`config.mk`:
```
export PLATFORM = asap7
export DESIGN_NAME = timer_bank
export DESIGN_NICKNAME = d
export VERILOG_FILES = /design/src/rtl/timer_bank.sv
export SDC_FILE = /design/constraint.sdc
export NUM_CORES = 1
export LEC_CHECK = 0
export BUFFER_PORTS_ARGS = -buffer_cell BUFx2_ASAP7_75t_R
export CAP_MARGIN = 20
export CORE_MARGIN = 3
export CORE_UTILIZATION = 30
export CORNER = BC
export DETAILED_ROUTE_END_ITERATION = 12
export HOLD_SLACK_MARGIN = 3.0
export PLACE_DENSITY = 0.5
export SLEW_MARGIN = 20
export SYNTH_ARGS = -nofsm -noshare
export SYNTH_HDL_FRONTEND = slang
export SYNTH_SLANG_ARGS = --single-unit
```
`constraint.sdc`:
```
# times in ps, capacitances in fF
create_clock -name clk -period 610 [get_ports clk]
set_input_delay 91.5 -clock clk [delete_from_list [all_inputs] [get_ports clk]]
set_output_delay 91.5 -clock clk [all_outputs]
set_load 0.5 [all_outputs]
```
`src/rtl/timer_bank.sv`:
```
// Bank of NCH independent down-counting timers behind a simple register port.
// Each channel has CTRL/LOAD/COUNT/STATUS. The per-channel interrupts are ORed onto irq.
module timer_bank #(
   parameter int NCH = 4,
   parameter int AW  = 8,
   parameter int DW  = 32,
   parameter int CW  = 32
)(
   input  logic          clk,
   input  logic          rst,
   input  logic          wr_en,
   input  logic [AW-1:0] wr_addr,
   input  logic [DW-1:0] wr_data,
   output logic          wr_ready,
   output logic          wr_err,
   input  logic          rd_en,
   input  logic [AW-1:0] rd_addr,
   output logic [DW-1:0] rd_data,
   output logic          rd_valid,
   output logic          rd_err,
   output logic          irq,
   output logic [NCH-1:0] irq_vec
);

   localparam logic [AW-3:0] PEND_WORD = (AW-2)'(NCH*4);
   localparam logic [DW-1:0] BAD_DATA  = DW'(32'hDEADBEEF);

   logic [2:0]    ctrl  [NCH];
   logic [CW-1:0] load  [NCH];
   logic [CW-1:0] count [NCH];
   logic [NCH-1:0] exp;

   logic [AW-3:0]  wr_word, rd_word;
   logic           wr_in_ch, rd_in_ch, wr_bad, rd_bad;
   logic [NCH-1:0] ctrl_we, load_we, stat_we, expire, start;
   logic [DW-1:0]  rd_val;

   // Byte-address bits [1:0] are ignored, so decoding works on word indices.
   assign wr_word  = wr_addr[AW-1:2];
   assign rd_word  = rd_addr[AW-1:2];
   assign wr_in_ch = wr_word < PEND_WORD;
   assign rd_in_ch = rd_word < PEND_WORD;
   assign wr_bad   = wr_en && !(wr_in_ch && wr_word[1:0] != 2'd2);
   assign wr_ready = 1'b1;

   always_comb begin
      ctrl_we = '0;
      load_we = '0;
      stat_we = '0;
      expire  = '0;
      start   = '0;
      for (int c = 0; c < NCH; c++) begin
         if (wr_en && wr_in_ch && wr_word[AW-3:2] == (AW-4)'(c)) begin
            ctrl_we[c] = wr_word[1:0] == 2'd0;
            load_we[c] = wr_word[1:0] == 2'd1;
            stat_we[c] = wr_word[1:0] == 2'd3;
         end
         expire[c] = ctrl[c][0] && count[c] == '0;
         start[c]  = ctrl_we[c] && wr_data[0] && !ctrl[c][0];
      end
   end

   always_comb begin
      rd_val = BAD_DATA;
      rd_bad = 1'b1;
      if (rd_word == PEND_WORD) begin
         rd_val = DW'(irq_vec);
         rd_bad = 1'b0;
      end else if (rd_in_ch) begin
         for (int c = 0; c < NCH; c++) begin
            if (rd_word[AW-3:2] == (AW-4)'(c)) begin
               rd_bad = 1'b0;
               case (rd_word[1:0])
                  2'd0:    rd_val = DW'(ctrl[c]);
                  2'd1:    rd_val = DW'(load[c]);
                  2'd2:    rd_val = DW'(count[c]);
                  default: rd_val = DW'(exp[c]);
               endcase
            end
         end
      end
   end

   always_comb begin
      for (int c = 0; c < NCH; c++) irq_vec[c] = exp[c] & ctrl[c][2];
   end
   assign irq = |irq_vec;

   // Decisions use register values from before the edge; a software CTRL write
   // overrides the hardware EN clear, and an expiry overrides a W1C.
   always_ff @(posedge clk) begin
      if (rst) begin
         for (int c = 0; c < NCH; c++) begin
            ctrl[c]  <= '0;
            load[c]  <= '0;
            count[c] <= '0;
         end
         exp      <= '0;
         wr_err   <= 1'b0;
         rd_valid <= 1'b0;
         rd_err   <= 1'b0;
         rd_data  <= '0;
      end else begin
         for (int c = 0; c < NCH; c++) begin
            if (ctrl_we[c])
               ctrl[c] <= wr_data[2:0];
            else if (expire[c] && !ctrl[c][1])
               ctrl[c][0] <= 1'b0;

            if (load_we[c])
               load[c] <= wr_data[CW-1:0];

            if (start[c])
               count[c] <= load[c];
            else if (expire[c]) begin
               if (ctrl[c][1]) count[c] <= load[c];
            end else if (ctrl[c][0])
               count[c] <= count[c] - CW'(1);

            if (expire[c])
               exp[c] <= 1'b1;
            else if (stat_we[c] && wr_data[0])
               exp[c] <= 1'b0;
         end
         wr_err   <= wr_bad;
         rd_valid <= rd_en;
         rd_err   <= rd_en && rd_bad;
         if (rd_en) rd_data <= rd_val;
      end
   end

endmodule

```
======== Yosys cells after proc, flatten, opt, wreduce, memory -nomap -nowiden ========
Memory sizes are Yosys's and may differ from the RTL's.
Index checks and enable logic that the tools add are counted.
word-level totals
  flip-flop bits (word level) ............. 39
  output and inout port bits .............. 41
  word-level logic and storage cells ...... 261
  input port bits ......................... 52
  RAM bits ................................ 268
  memories kept ........................... 3
memory list
  name   words  width  read ports  clocked after Yosys merged registers in  wr ports  line  RTL
  count  4      32     4           0                                        4         30    logic [CW-1:0] count [NCH];
  load   4      32     4           0                                        4         29    logic [CW-1:0] load [NCH];
  ctrl   4      3      4           0                                        4         28    logic [2:0] ctrl [NCH];
cells by class
  eq/ne operators ......................... 12
  reductions and logical operators ........ 50
  magnitude comparators ................... 2
  add/subtract/negate cells ............... 4
  multiplexer cells ....................... 154
  bitwise logic cells ..................... 28
operators by type and width
  operator               count
  $mux 32                22
  $pmux 32 s3            4
  $logic_not 32->1       4
  $sub 32x1->32 const B  4
  $mux 1                 124
  $logic_and 1x1->1      28
  $or 1x1->1             24
  $eq 4x2->1 const B     4
  $lt 6x5->1 const B     2
  $mux 3                 4
  $logic_not 1->1        9
  $eq 4x1->1 const B     2
  $logic_not 4->1        2
  $reduce_bool 2->1      4
  $eq 6x5->1 const B     1
  $and 1x1->1            4
  $eq 2x1->1 const B     2
  $eq 2x2->1 const B     2
  $logic_not 2->1        2
  $reduce_or 4->1        1
  $ne 2x2->1 const B     1

======== Longest topological paths before layout ========
Gate-level depths: netlist (run 1).
  word-level depth ........................ 12
  mapped depth ............................ 10
  mapped depth without buffers ............ 7

======== Worst setup path after synthesis (run 1) ========
Ideal clock, no wire load.
  path kind ............................... in2reg
  from .................................... input port rd_addr[5]
  to ...................................... register rd_data[7]
  arrival ................................. 289.4 ps
  data required time ...................... 603.7 ps
  setup slack ............................. 314.3 ps
  path buffers ............................ 4
  library setup time ...................... 6.3 ps
  cell stages on the path ................. 10
  cells stage by stage .................... BUFx2 > NOR2x1 > INVx1 > OR5x1 > BUFx2 > NAND2x1 > BUFx2 > BUFx2 > OAI22x1 > AND2x2
on the way
  cells in the longest elaborated chain, start to end .. 7
  elaborated cells on any way between the ends .. 12
  classes of those cells .................. order compare (1); eq/ne (4); mux (6); reduce/logical (1)
RTL lines
  item                    line  RTL
  start: declaration      17    input logic [AW-1:0] rd_addr,
  $logic_not 4->1         71    if (rd_word[AW-3:2] == (AW-4)'(c)) begin
  $mux 32 (4 in a row)    71
  $mux 32                 69    end else if (rd_in_ch) begin
  $mux 32 *               66    if (rd_word == PEND_WORD) begin
  end signal: assignment  128   if (rd_en) rd_data <= rd_val;
  end: declaration        18    output logic [DW-1:0] rd_data,
Every way passes the cells marked *; elsewhere a longest branch is shown, timed or not.
A chain may end at the register's enable or synchronous reset.

======== Worst setup path in the final report (run 1) ========
  from .................................... input port rd_addr[3]
  to ...................................... register rd_data[1]
on the way
  cells in the longest elaborated chain, start to end .. 8
  elaborated cells on any way between the ends .. 15
  classes of those cells .................. order compare (1); eq/ne (3); mux (10); reduce/logical (1)
RTL lines
  item                                      line  RTL
  $eq 2x2->1, or another cell as far along  73    case (rd_word[1:0])
  $pmux 32 s3                               73
  $mux 32 (4 in a row)                      71
  $mux 32                                   69
  $mux 32 *                                 66
Marks and branches as above.

==> results of run 1 <==
-- area by class of cell --
cell class / count / area, sq um / area share, %
tap: 268 / 7.81 / 2.88
inverter: 151 / 6.62 / 2.44
clock inverter: 2 / 0.146 / 0.0538
timing repair buffer: 121 / 10.5 / 3.87
sequential: 307 / 89.5 / 33.0
multi-input combinational: 1331 / 148 / 54.5
clock buffer: 31 / 8.63 / 3.18
tie: 1 / 0.0437 / 0.0161
-- report_power, final --
group          leakage, uW  switching [uW]  internal (uW)
combinational        0.123             106           68.6
sequential          0.0505            11.0            771
clock              0.00869             294            403
-- kinds of logic (layout without fill, tap and decap cells) --
group | count (synthesis) | count (layout) | share of synthesized area (%)
xor+xnor | 22 | 22 | 1.38
simple gates | 421 | 421 | 15.3
compound gates | 888 | 888 | 40.9
buf+inv | 318 | 305 | 7.58
flops | 307 | 307 | 34.9
other cells | 1 | 1 | 0.0170
-- per-stage QoR --
stage / setup slack [ps] / total power [uW] / instance area [sq um] / util (%) / cells
after global routing: 208 / 1690 / 271 / 32.1 / 2212
after detailed placement: 171 / 982 / 262 / 31.1 / 2178
after CTS: 241 / 1660 / 271 / 32.1 / 2211
final: 203 / 1650 / 271 / 32.1 / 2212
after floorplan: 314 / 938 / 257 / - / 1957
after global placement: 167 / 982 / 261 / 31.0 / 2173
-- per-layer routing --
layer / vias to the layer above / part of all wire [%] / track usage (%)
M7: - / 0 / 0
M6: 0 / 0 / 0
M5: 0 / 3.7 / 1.75
M4: 119 / 9.1 / 1.92
M3: 1181 / 46 / 14.4
M2: 11370 / 41 / 18.2
M1: 7133 / - / -
-- flip-flops by register name (all words and copies together) (netlist names) --
signal / count
count: 128
load: 128
rd_err: 1
ctrl: 12
rd_data: 32
wr_err: 1
rd_valid: 1
exp: 4
-- worst max-delay path by stage --
stage                       startpoint          end  slack, ps  depth (start not counted)
after global placement      rd_addr[3]   rd_data[5]        167                          9
after CTS                 count[3][13]  count[3][3]        241                          8
after detailed placement    rd_addr[3]   rd_data[1]        171                          9
after floorplan             rd_addr[5]   rd_data[7]        314                         10
final                       rd_addr[3]   rd_data[1]        203                          9
after global routing        rd_addr[3]   rd_data[1]        208                          9
-- cells in the final DEF (no fill, tap or decap), types with 11 or more instances in the layout --
cell	instances
AND5x1	19
AO32x1	37
AO21x1	126
OA22x2	93
OR3x1	18
XNOR2x2	14
OAI22x1	62
OA21x2	199
OA222x2	19
AND2x2	79
BUFx3	19
NOR2x1	56
AO22x1	25
BUFx16f	16
OAI21x1	174
OA211x2	44
AND3x1	74
BUFx2	88
BUFx6f	11
INVx1	150
AO221x1	21
AOI21x1	55
NAND2x1	84
OR2x2	28
AND4x1	46
DFFHQNx1	307
==> impl_metrics.toml, run 1 <==
[run_status]
status = "complete, no violations"

[min_path]
destination_of_the_worst_hold_path = "wr_err"
hold_path_class = "input port to flop"
hold_depth = 2
min-delay-start = "wr_en"

[yosys]
yosys_register_bits = 307
synthCells = 1957
synthTopCellsByArea = "DFFHQNx1 35%, OA21x2 7.9%, OAI21x1 7.9%"
synth_top_cells_by_count = "307 x DFFHQNx1, 199 x OA21x2, 174 x OAI21x1"
synth.yosys.seq_area_share_pct = 34.9
synth_area_leader_cell = "DFFHQNx1"
synth.yosys.warnings = 1
synthesis.nets = 2009
synth_most_common_cell = "DFFHQNx1"
mappedNetlistArea_sq_um = 257
synth_largest_type_area_fraction_pct = 34.9
yosys.cell_types.count = 41
avgSynthCellArea_sq_um = 0.131
asyncSetResetFlopFracSynth_pct = 0
postSynth.topFlopCell = "DFFHQNx1"

[drt]
m3_wirelength_mm = 3.71
route.vias.total = 19803
drc = 0
routed_wl_mm = 8.09
vias_per_cell = 8.95
routedLengthm2_mm = 3.34
drt_iter0_markers = 540
detail_route.first_pass.iterations = 4
route.detailed.wl_per_inst_um = 3.66
dr_wl_m4_um = 740
ant_nets = 0

[critical_path]
cpPeakStageDelay_ps = 63
critical-path-slowest-cell = "NAND2x2"
crit_buf_inv = 3
path_max_fanout = 58
ff2ff_setup_slack_ps = 227
crit_required_ps = 674
r2r-end = "count[3][3]"
timing.reg2reg.worst_path_depth = 8
worstPathCellList = "BUFx2 > INVx1 > NAND2x2 > BUFx6f > OA22x2 > AOI21x1 > OA222x2 > OA211x2 > OA21x2"
critical-path-top-delay-family = "compound AO/OA/AOI/OAI gates"
worstSetupStartpointType = "input port"
cp.arrival_ps = 471
crit_type = "input port to flop"
endpoint_kind = "flop"
worst_r2r_startpoint = "count[3][13]"

[sta]
worst_slew_pin_slew_ps = 271
min_period_over_period_pct = 66.8
fin_worst_skew_ps = 7.99
setup_viol_count_final = 0
max_clk_rate_mhz = 2460
period_needed_ps = 407
setup_repair_after_global_routing_missed_its_margin = "no"
timing.hold.ws_ps = 36.7
final-hold-violation-count = 0
maxSlewHeadroom_pct = 15.3
report.final.slew_viol_count = 0
finalSetupTns_ps = 0

[placement]
port-buffer-count = 87
dpl.hpwl_mm = 5.94
gp_congestion = 0.590

[clocking]
clockRootBuffer = "BUFx8"
insertion_delay_ps = 71
tritoncts = "built"
cts-htree-levels = 1
clock_sink_count = 307
cts-hold-fix-buffers = 0
cts-root-to-sink-buffers = 3
cts_inserted_buffers = 19
buffers_inserted_during_post_cts_setup_optimization = 0
cts_resized = 0
clk_pin_slew_worst_paths_ps = 14

[floorplan]
die_h_um = 35.2
placement_rows = 107
core_sq_um = 844
chipWidth_um = 35.2
start_util_pct = 30.4
num_io_pins = 93
die_area_sq_um = 1240

[global_route]
first_pass_grt_wire_length_mm = 11.3
first_global_vias = 16879
maximum_number_of_pins_on_one_net_before_global_route_repair = 92
globalRouteTotalUtil_pct = 7.46
gr-total-overflow = 0

[pwr]
p_leak_uw = 0.182
ir_worst_vdd_mv = 2.05
power_density_nw_per_um2 = 6100

[layout]
area_delta_synth_final_pct = 5.69
antenna-diode-count = 0
final_layout_size_suffix_gt1_share_pct = 34.6
final.fill_count = 3922
fin_nets = 1984

[flow_run]
drv_cap = 0
Power figures use the tool's default switching activity.
==> run 2, diff against run 1 <==
Settings changed: ABC_AREA set to 1.
Clock period 610 ps to 420 ps, I/O delays scaled along.
==> run 2 against run 1 <==
  * First-iteration DRC count fell by 25%
  * Setup slack got worse by 120 ps
  * Via count rose by 4.9%
  * Synthesized cell count rose by 15%
  * Sequential share of layout area fell by 2.7 points
  * Largest cell class unchanged
  * Worst hold slack got worse by 26 ps
  * Sequential power rose by 43%
  * Clock-buffer cell count fell by 4
  * Highest routed layer unchanged
  * Non-clock buffer count rose by 11
  * Largest power group unchanged
==> impl_metrics.toml, run 2 <==
[pwr]
p_leak_uw = 0.196
power.switching_fraction_pct = 24.9
internal_power_uw = 1710
pwr-share-seq_pct = 49.1
power.switching_uw = 565
power_density_nw_per_um2 = 7710
power.share.clock_pct = 43.3
ir_worst_vdd_mv = 5.96
share_comb_of_total_power_pct = 7.6

[min_path]
hold_depth = 3
hold_path_class = "input port to flop"
min-delay-start = "wr_addr[2]"
destination_of_the_worst_hold_path = "wr_err"

[floorplan]
die_area_sq_um = 1330
chipWidth_um = 36.5
start_util_pct = 30.3
placement_rows = 112
core_sq_um = 921
num_io_pins = 93
die_h_um = 36.5

[layout]
final_layout_size_suffix_gt1_share_pct = 20.5
layout.cells.most_common = "INVx1"
antenna-diode-count = 0
largest_registers = "count x128, load x128, rd_data x32"
area_delta_synth_final_pct = 5.68
final.fill_count = 4236
fin_nets = 2318
highest_count_cells_in_the_layout_ignoring_fill_and_taps = "352 x INVx1, 316 x NAND2x1, 307 x DFFHQNx1"

[critical_path]
timing.reg2reg.worst_path_depth = 10
worstPathCellList = "NAND2x1 > NOR2x2 > NAND2x1 > NOR2x2 > NAND3x1 > OAI21x1 > INVx2 > OAI21x1 > OA21x2 > OAI21x1"
worstSetupStartpointType = "flop"
cp.arrival_ps = 391
endpoint_kind = "flop"
worst_r2r_startpoint = "count[0][0]"
r2r-end = "count[0][5]"
critical-path-slowest-cell = "INVx2"
crit_type = "flop to flop"
ff2ff_setup_slack_ps = 85
crit_required_ps = 476
worst_path_most_repeated_cell = "OAI21x1"
path_max_fanout = 33
cpPeakStageDelay_ps = 57

[clocking]
cts-htree-levels = 1
tritoncts = "built"
cts-root-to-sink-buffers = 3
clock_sink_count = 307
clockRootBuffer = "BUFx8"
cts_resized = 0
clk_pin_slew_worst_paths_ps = 20
insertion_delay_ps = 71
cts_inserted_buffers = 19
buffers_inserted_during_post_cts_setup_optimization = 0

[drt]
routed_wl_mm = 8.31
drt_iter0_markers = 403
route.detailed.wl_per_inst_um = 3.25
route.vias.total = 20771
drc = 0
dr_wl_m4_um = 775
m3_wirelength_mm = 3.86
routedLengthm2_mm = 3.45
ant_nets = 0
detail_route.first_pass.iterations = 4
vias_per_cell = 8.12

[yosys]
synth_area_leader_cell = "DFFHQNx1"
yosys_register_bits = 307
yosys.cell_types.count = 43
synth_largest_type_area_fraction_pct = 32.1
asyncSetResetFlopFracSynth_pct = 0
synthCells = 2259
mappedNetlistArea_sq_um = 279
postSynth.topFlopCell = "DFFHQNx1"
synth_top_cells_by_count = "352 x INVx1, 317 x NAND2x1, 307 x DFFHQNx1"
synthTopCellsByArea = "DFFHQNx1 32%, NAND2x1 9.9%, AO22x1 6.3%"
synth.yosys.seq_area_share_pct = 32.1
synthesis.nets = 2311
avgSynthCellArea_sq_um = 0.124
synth.yosys.warnings = 1
synth_most_common_cell = "INVx1"

[sta]
period_needed_ps = 335
timing.hold.ws_ps = 10.7
worst_slew_pin_slew_ps = 185
final-hold-violation-count = 0
max_clk_rate_mhz = 2980
fin_worst_skew_ps = 7.88
finalSetupTns_ps = 0
report.final.slew_viol_count = 0
maxSlewHeadroom_pct = 42.3
setup_repair_after_global_routing_missed_its_margin = "no"
setup_viol_count_final = 0
min_period_over_period_pct = 79.9

[global_route]
first_global_vias = 17928
maximum_number_of_pins_on_one_net_before_global_route_repair = 51
gr-total-overflow = 0
first_pass_grt_wire_length_mm = 11.8
globalRouteTotalUtil_pct = 7.15

[placement]
dpl.hpwl_mm = 6.26
port-buffer-count = 87
gp_congestion = 0.575

[flow_run]
drv_cap = 0

[run_status]
status = "complete, no violations"
-- run 2: changes by cell type in the layout (fill, tap and decap cells not counted), sizes merged, moves of 29 or more --
| cell | change |
|---|---|
| AO32 | +96 |
| AO22 | +110 |
| INV | +213 |
| NAND2 | +273 |
| NAND3 | +35 |
| OA22 | -93 |
| AOI22 | +29 |
| AND3 | -45 |
| OAI22 | -44 |
| AO21 | -75 |
| OA21 | -145 |
| NOR2 | +62 |
| XOR2 | +55 |
| OAI21 | -32 |
-- run 2: layer usage --
layer / track usage [%] / vias to the layer above / share of wire (%)
M1: - / 7663 / -
M2: 17.5 / 11831 / 41
M3: 13.9 / 1175 / 46
M4: 1.84 / 102 / 9.3
M5: 1.35 / 0 / 2.7
M6: 0 / 0 / 0
M7: 0 / - / 0
-- run 2: stage by stage --
step | setup slack [ps] | cells | util, % | total power [uW] | area [sq um]
floorplan | 147 | 2259 | - | 1270 | 279
global placement | 67.9 | 2520 | 31.0 | 1320 | 286
detailed placement | 80.0 | 2525 | 31.1 | 1330 | 286
CTS | 102 | 2559 | 32.0 | 2280 | 295
global route | 80.8 | 2559 | 32.0 | 2320 | 295
finish | 84.6 | 2559 | 32.0 | 2270 | 295
-- run 2: worst max-delay path by stage --
stage	start	to	slack, ps	cells past startpoint
after floorplan	wr_addr[6]	count[2][11]	147	12
after global routing	count[0][0]	count[0][5]	81	10
after global placement	rst	load[3][23]	68	5
after CTS	count[1][9]	count[1][31]	102	9
after detailed placement	rst	load[3][19]	80	6
final	count[0][0]	count[0][5]	85	10
-- run 2: kinds of logic after synthesis --
family	count (synthesis)	share of synthesized area (%)
and+or+nand+nor	693	24.7
AOI/OAI and AO/OA	687	29.4
buffers and inverters	506	10.1
DFF	307	32.1
xor gates and xnor gates	65	3.74
other	1	0.0157
-- run 2: power by group through the flow --
stage	Clock, uW	Combinational [uW]	Sequential, uW
after floorplan	0	113	1150
after global placement	0	171	1150
after detailed placement	0	174	1150
after CTS	992	174	1120
after global routing	1020	181	1110
final	984	173	1120
-- run 2: final cells by class --
class                      instances  area (sq um)  area share [%]
clock buffer                      27          7.87            2.67
tie                                1        0.0437          0.0148
sequential                       307          89.5            30.4
tap                              281          8.19            2.78
clock inverter                     6         0.627           0.213
timing repair buffer             132          11.1            3.76
multi-input combinational       1445           162            54.8
inverter                         360          16.0            5.41
-- run 2: worst max-delay path, delay by kind of cell, from the launching register on --
kind	cells	cell delay [ps]
and+or+nand+nor	5	130
AOI/OAI and AO/OA	4	62
buffers and inverters	1	57
DFF	1	45
-- run 2: repair_timing --
| action | CTS | global route |
|---|---|---|
| endpoints found under the setup margin | 0 | 0 |
| hold buffers | 1 | 0 |
| hold endpoints to repair | 1 | 0 |
==> run 3, diff against run 2 <==
Clock period 420 ps to 330 ps, I/O delays scaled along.
==> run 3 against run 2 <==
  * Clock-buffer cell count up 1
  * Die area did not move
  * Critical endpoint is now count[0][20]
  * Core utilization up 0.39 points
  * Sequential power rose by 27%
  * Sequential share of layout area is 0.36 points lower
  * Power increased by 22%
  * Non-clock buffer count rose by 56
  * Final cell count rose by 2.1%
==> impl_metrics.toml, run 3 (synthesized netlist as in run 2, its figures left out) <==
[run_status]
status = "complete, no violations"

[drt]
routed.top_layer = "M5"
vias_per_cell = 7.96
m3_wirelength_mm = 3.93
drc = 0
detail_route.first_pass.iterations = 4
route.detailed.wl_per_inst_um = 3.24
route.vias.total = 20795
ant_nets = 0
routed_wl_mm = 8.46
dr_wl_m4_um = 764
drt_iter0_markers = 355
routedLengthm2_mm = 3.54

[floorplan]
num_io_pins = 93
die_area_sq_um = 1330
die_h_um = 36.5
chipWidth_um = 36.5
placement_rows = 112
core_sq_um = 921
start_util_pct = 30.3

[sta]
worst_slew_pin_slew_ps = 139
max_clk_rate_mhz = 3220
setup_repair_after_global_routing_missed_its_margin = "no"
finalSetupTns_ps = 0
setup_viol_count_final = 0
final-hold-violation-count = 0
period_needed_ps = 310
fin_worst_skew_ps = 8.57
maxSlewHeadroom_pct = 56.6
min_period_over_period_pct = 94.0
post-route-worst-setup-slack_ps = 19.9
report.final.slew_viol_count = 0

[critical_path]
crit_buf_inv = 1
worst_r2r_startpoint = "count[0][0]"
ff2ff_setup_slack_ps = 20
worst_path_most_repeated_cell = "NAND3x1"
critical-path-slowest-cell = "DFFHQNx1"
cpPeakStageDelay_ps = 44
cp-startpoint = "count[0][0]"
worstPathCellList = "NAND2x1 > NOR2x2 > NAND2x1 > NOR2x2 > NAND3x1 > NOR2x1 > NAND3x1 > NAND3x1 > BUFx3 > OAI21x1"
crit_required_ps = 384
endpoint_kind = "flop"
worstSetupStartpointType = "flop"
timing.reg2reg.worst_path_depth = 10
r2r-end = "count[0][20]"
timing.critical_path.depth = 10
crit_type = "flop to flop"
path_max_fanout = 16
cp.arrival_ps = 364
critical-path-top-delay-family = "simple AND/OR/NAND/NOR gates"
crit_path_end = "count[0][20]"

[placement]
detailedPlace.worstSlack_ps = 32.0
dpl.cell_count = 2545
port-buffer-count = 87
gp_congestion = 0.593
dpl.hpwl_mm = 6.49

[clocking]
insertion_delay_ps = 72
buffers_inserted_during_post_cts_setup_optimization = 0
cts-htree-levels = 1
clock_sink_count = 307
clk_pin_slew_worst_paths_ps = 13
clockRootBuffer = "BUFx8"
tritoncts = "built"
cts-root-to-sink-buffers = 3
cts_inserted_buffers = 19

[layout]
largest_registers = "count x128, load x128, rd_data x32"
final_layout_size_suffix_gt1_share_pct = 22.4
area_delta_synth_final_pct = 6.97
layout.cells.non_filler = 2614
layout.cells.most_common = "INVx1"
fin_nets = 2374
final.fill_count = 4335
highest_count_cells_in_the_layout_ignoring_fill_and_taps = "352 x INVx1, 316 x NAND2x1, 307 x DFFHQNx1"
antenna-diode-count = 0

[global_route]
globalRouteTotalUtil_pct = 7.28
gr-total-overflow = 0
first_global_vias = 18194
first_pass_grt_wire_length_mm = 12.0
maximum_number_of_pins_on_one_net_before_global_route_repair = 62

[min_path]
hold_path_class = "input port to flop"
min-delay-start = "wr_data[16]"

[pwr]
p_leak_uw = 0.199
power_density_nw_per_um2 = 9290
ir_worst_vdd_mv = 3.72

[flow_run]
drv_cap = 0
-- run 3: worst min path at each step --
stage	endpoint	slack, ps	cells after the start
final	load[1][16]	10	2
after global routing	load[1][16]	4	2
after CTS	load[1][16]	3	2
after detailed placement	count[1][4]	38	1
after global placement	count[1][4]	38	1
after floorplan	count[1][4]	37	1
-- run 3: power breakdown --
group	switching (uW)	internal (uW)
combinational	155	75.0
sequential	4.35	1420
clock	537	586
total	696	2080
-- run 3: what timing repair did --
action                                  4_1_cts  5_1_grt
endpoints found under the setup margin        0        0
hold endpoints to repair                    105        0
gates resized for setup                       0        0
hold buffers                                 36        0
-- run 3: final cells by class --
class	instances	area (sq um)	area share, %
clock buffer	28	6.93	2.32
sequential	307	89.5	30.0
inverter	360	16.0	5.35
tap	281	8.19	2.75
timing repair buffer	188	15.7	5.26
multi-input combinational	1445	162	54.1
clock inverter	4	0.539	0.181
tie	1	0.0437	0.0147
-- run 3: metrics by stage --
step                      utilization, %  instance area [sq um]  power, uW  hold slack, ps
after global placement              31.3                    288       1690            38.0
final                               32.4                    298       2770            9.61
after detailed placement            31.3                    288       1690            38.2
after CTS                           32.4                    298       2790            3.24
after global routing                32.4                    298       2830            4.27
after floorplan                        -                    279       1610            37.1
-- run 3: routing by layer --
metal	global-route usage, %	vias to the layer above
M3	14.3	1029
M5	1.30	0
M7	0	-
M2	17.4	11892
M4	2.21	101
M1	-	7773
M6	0	0
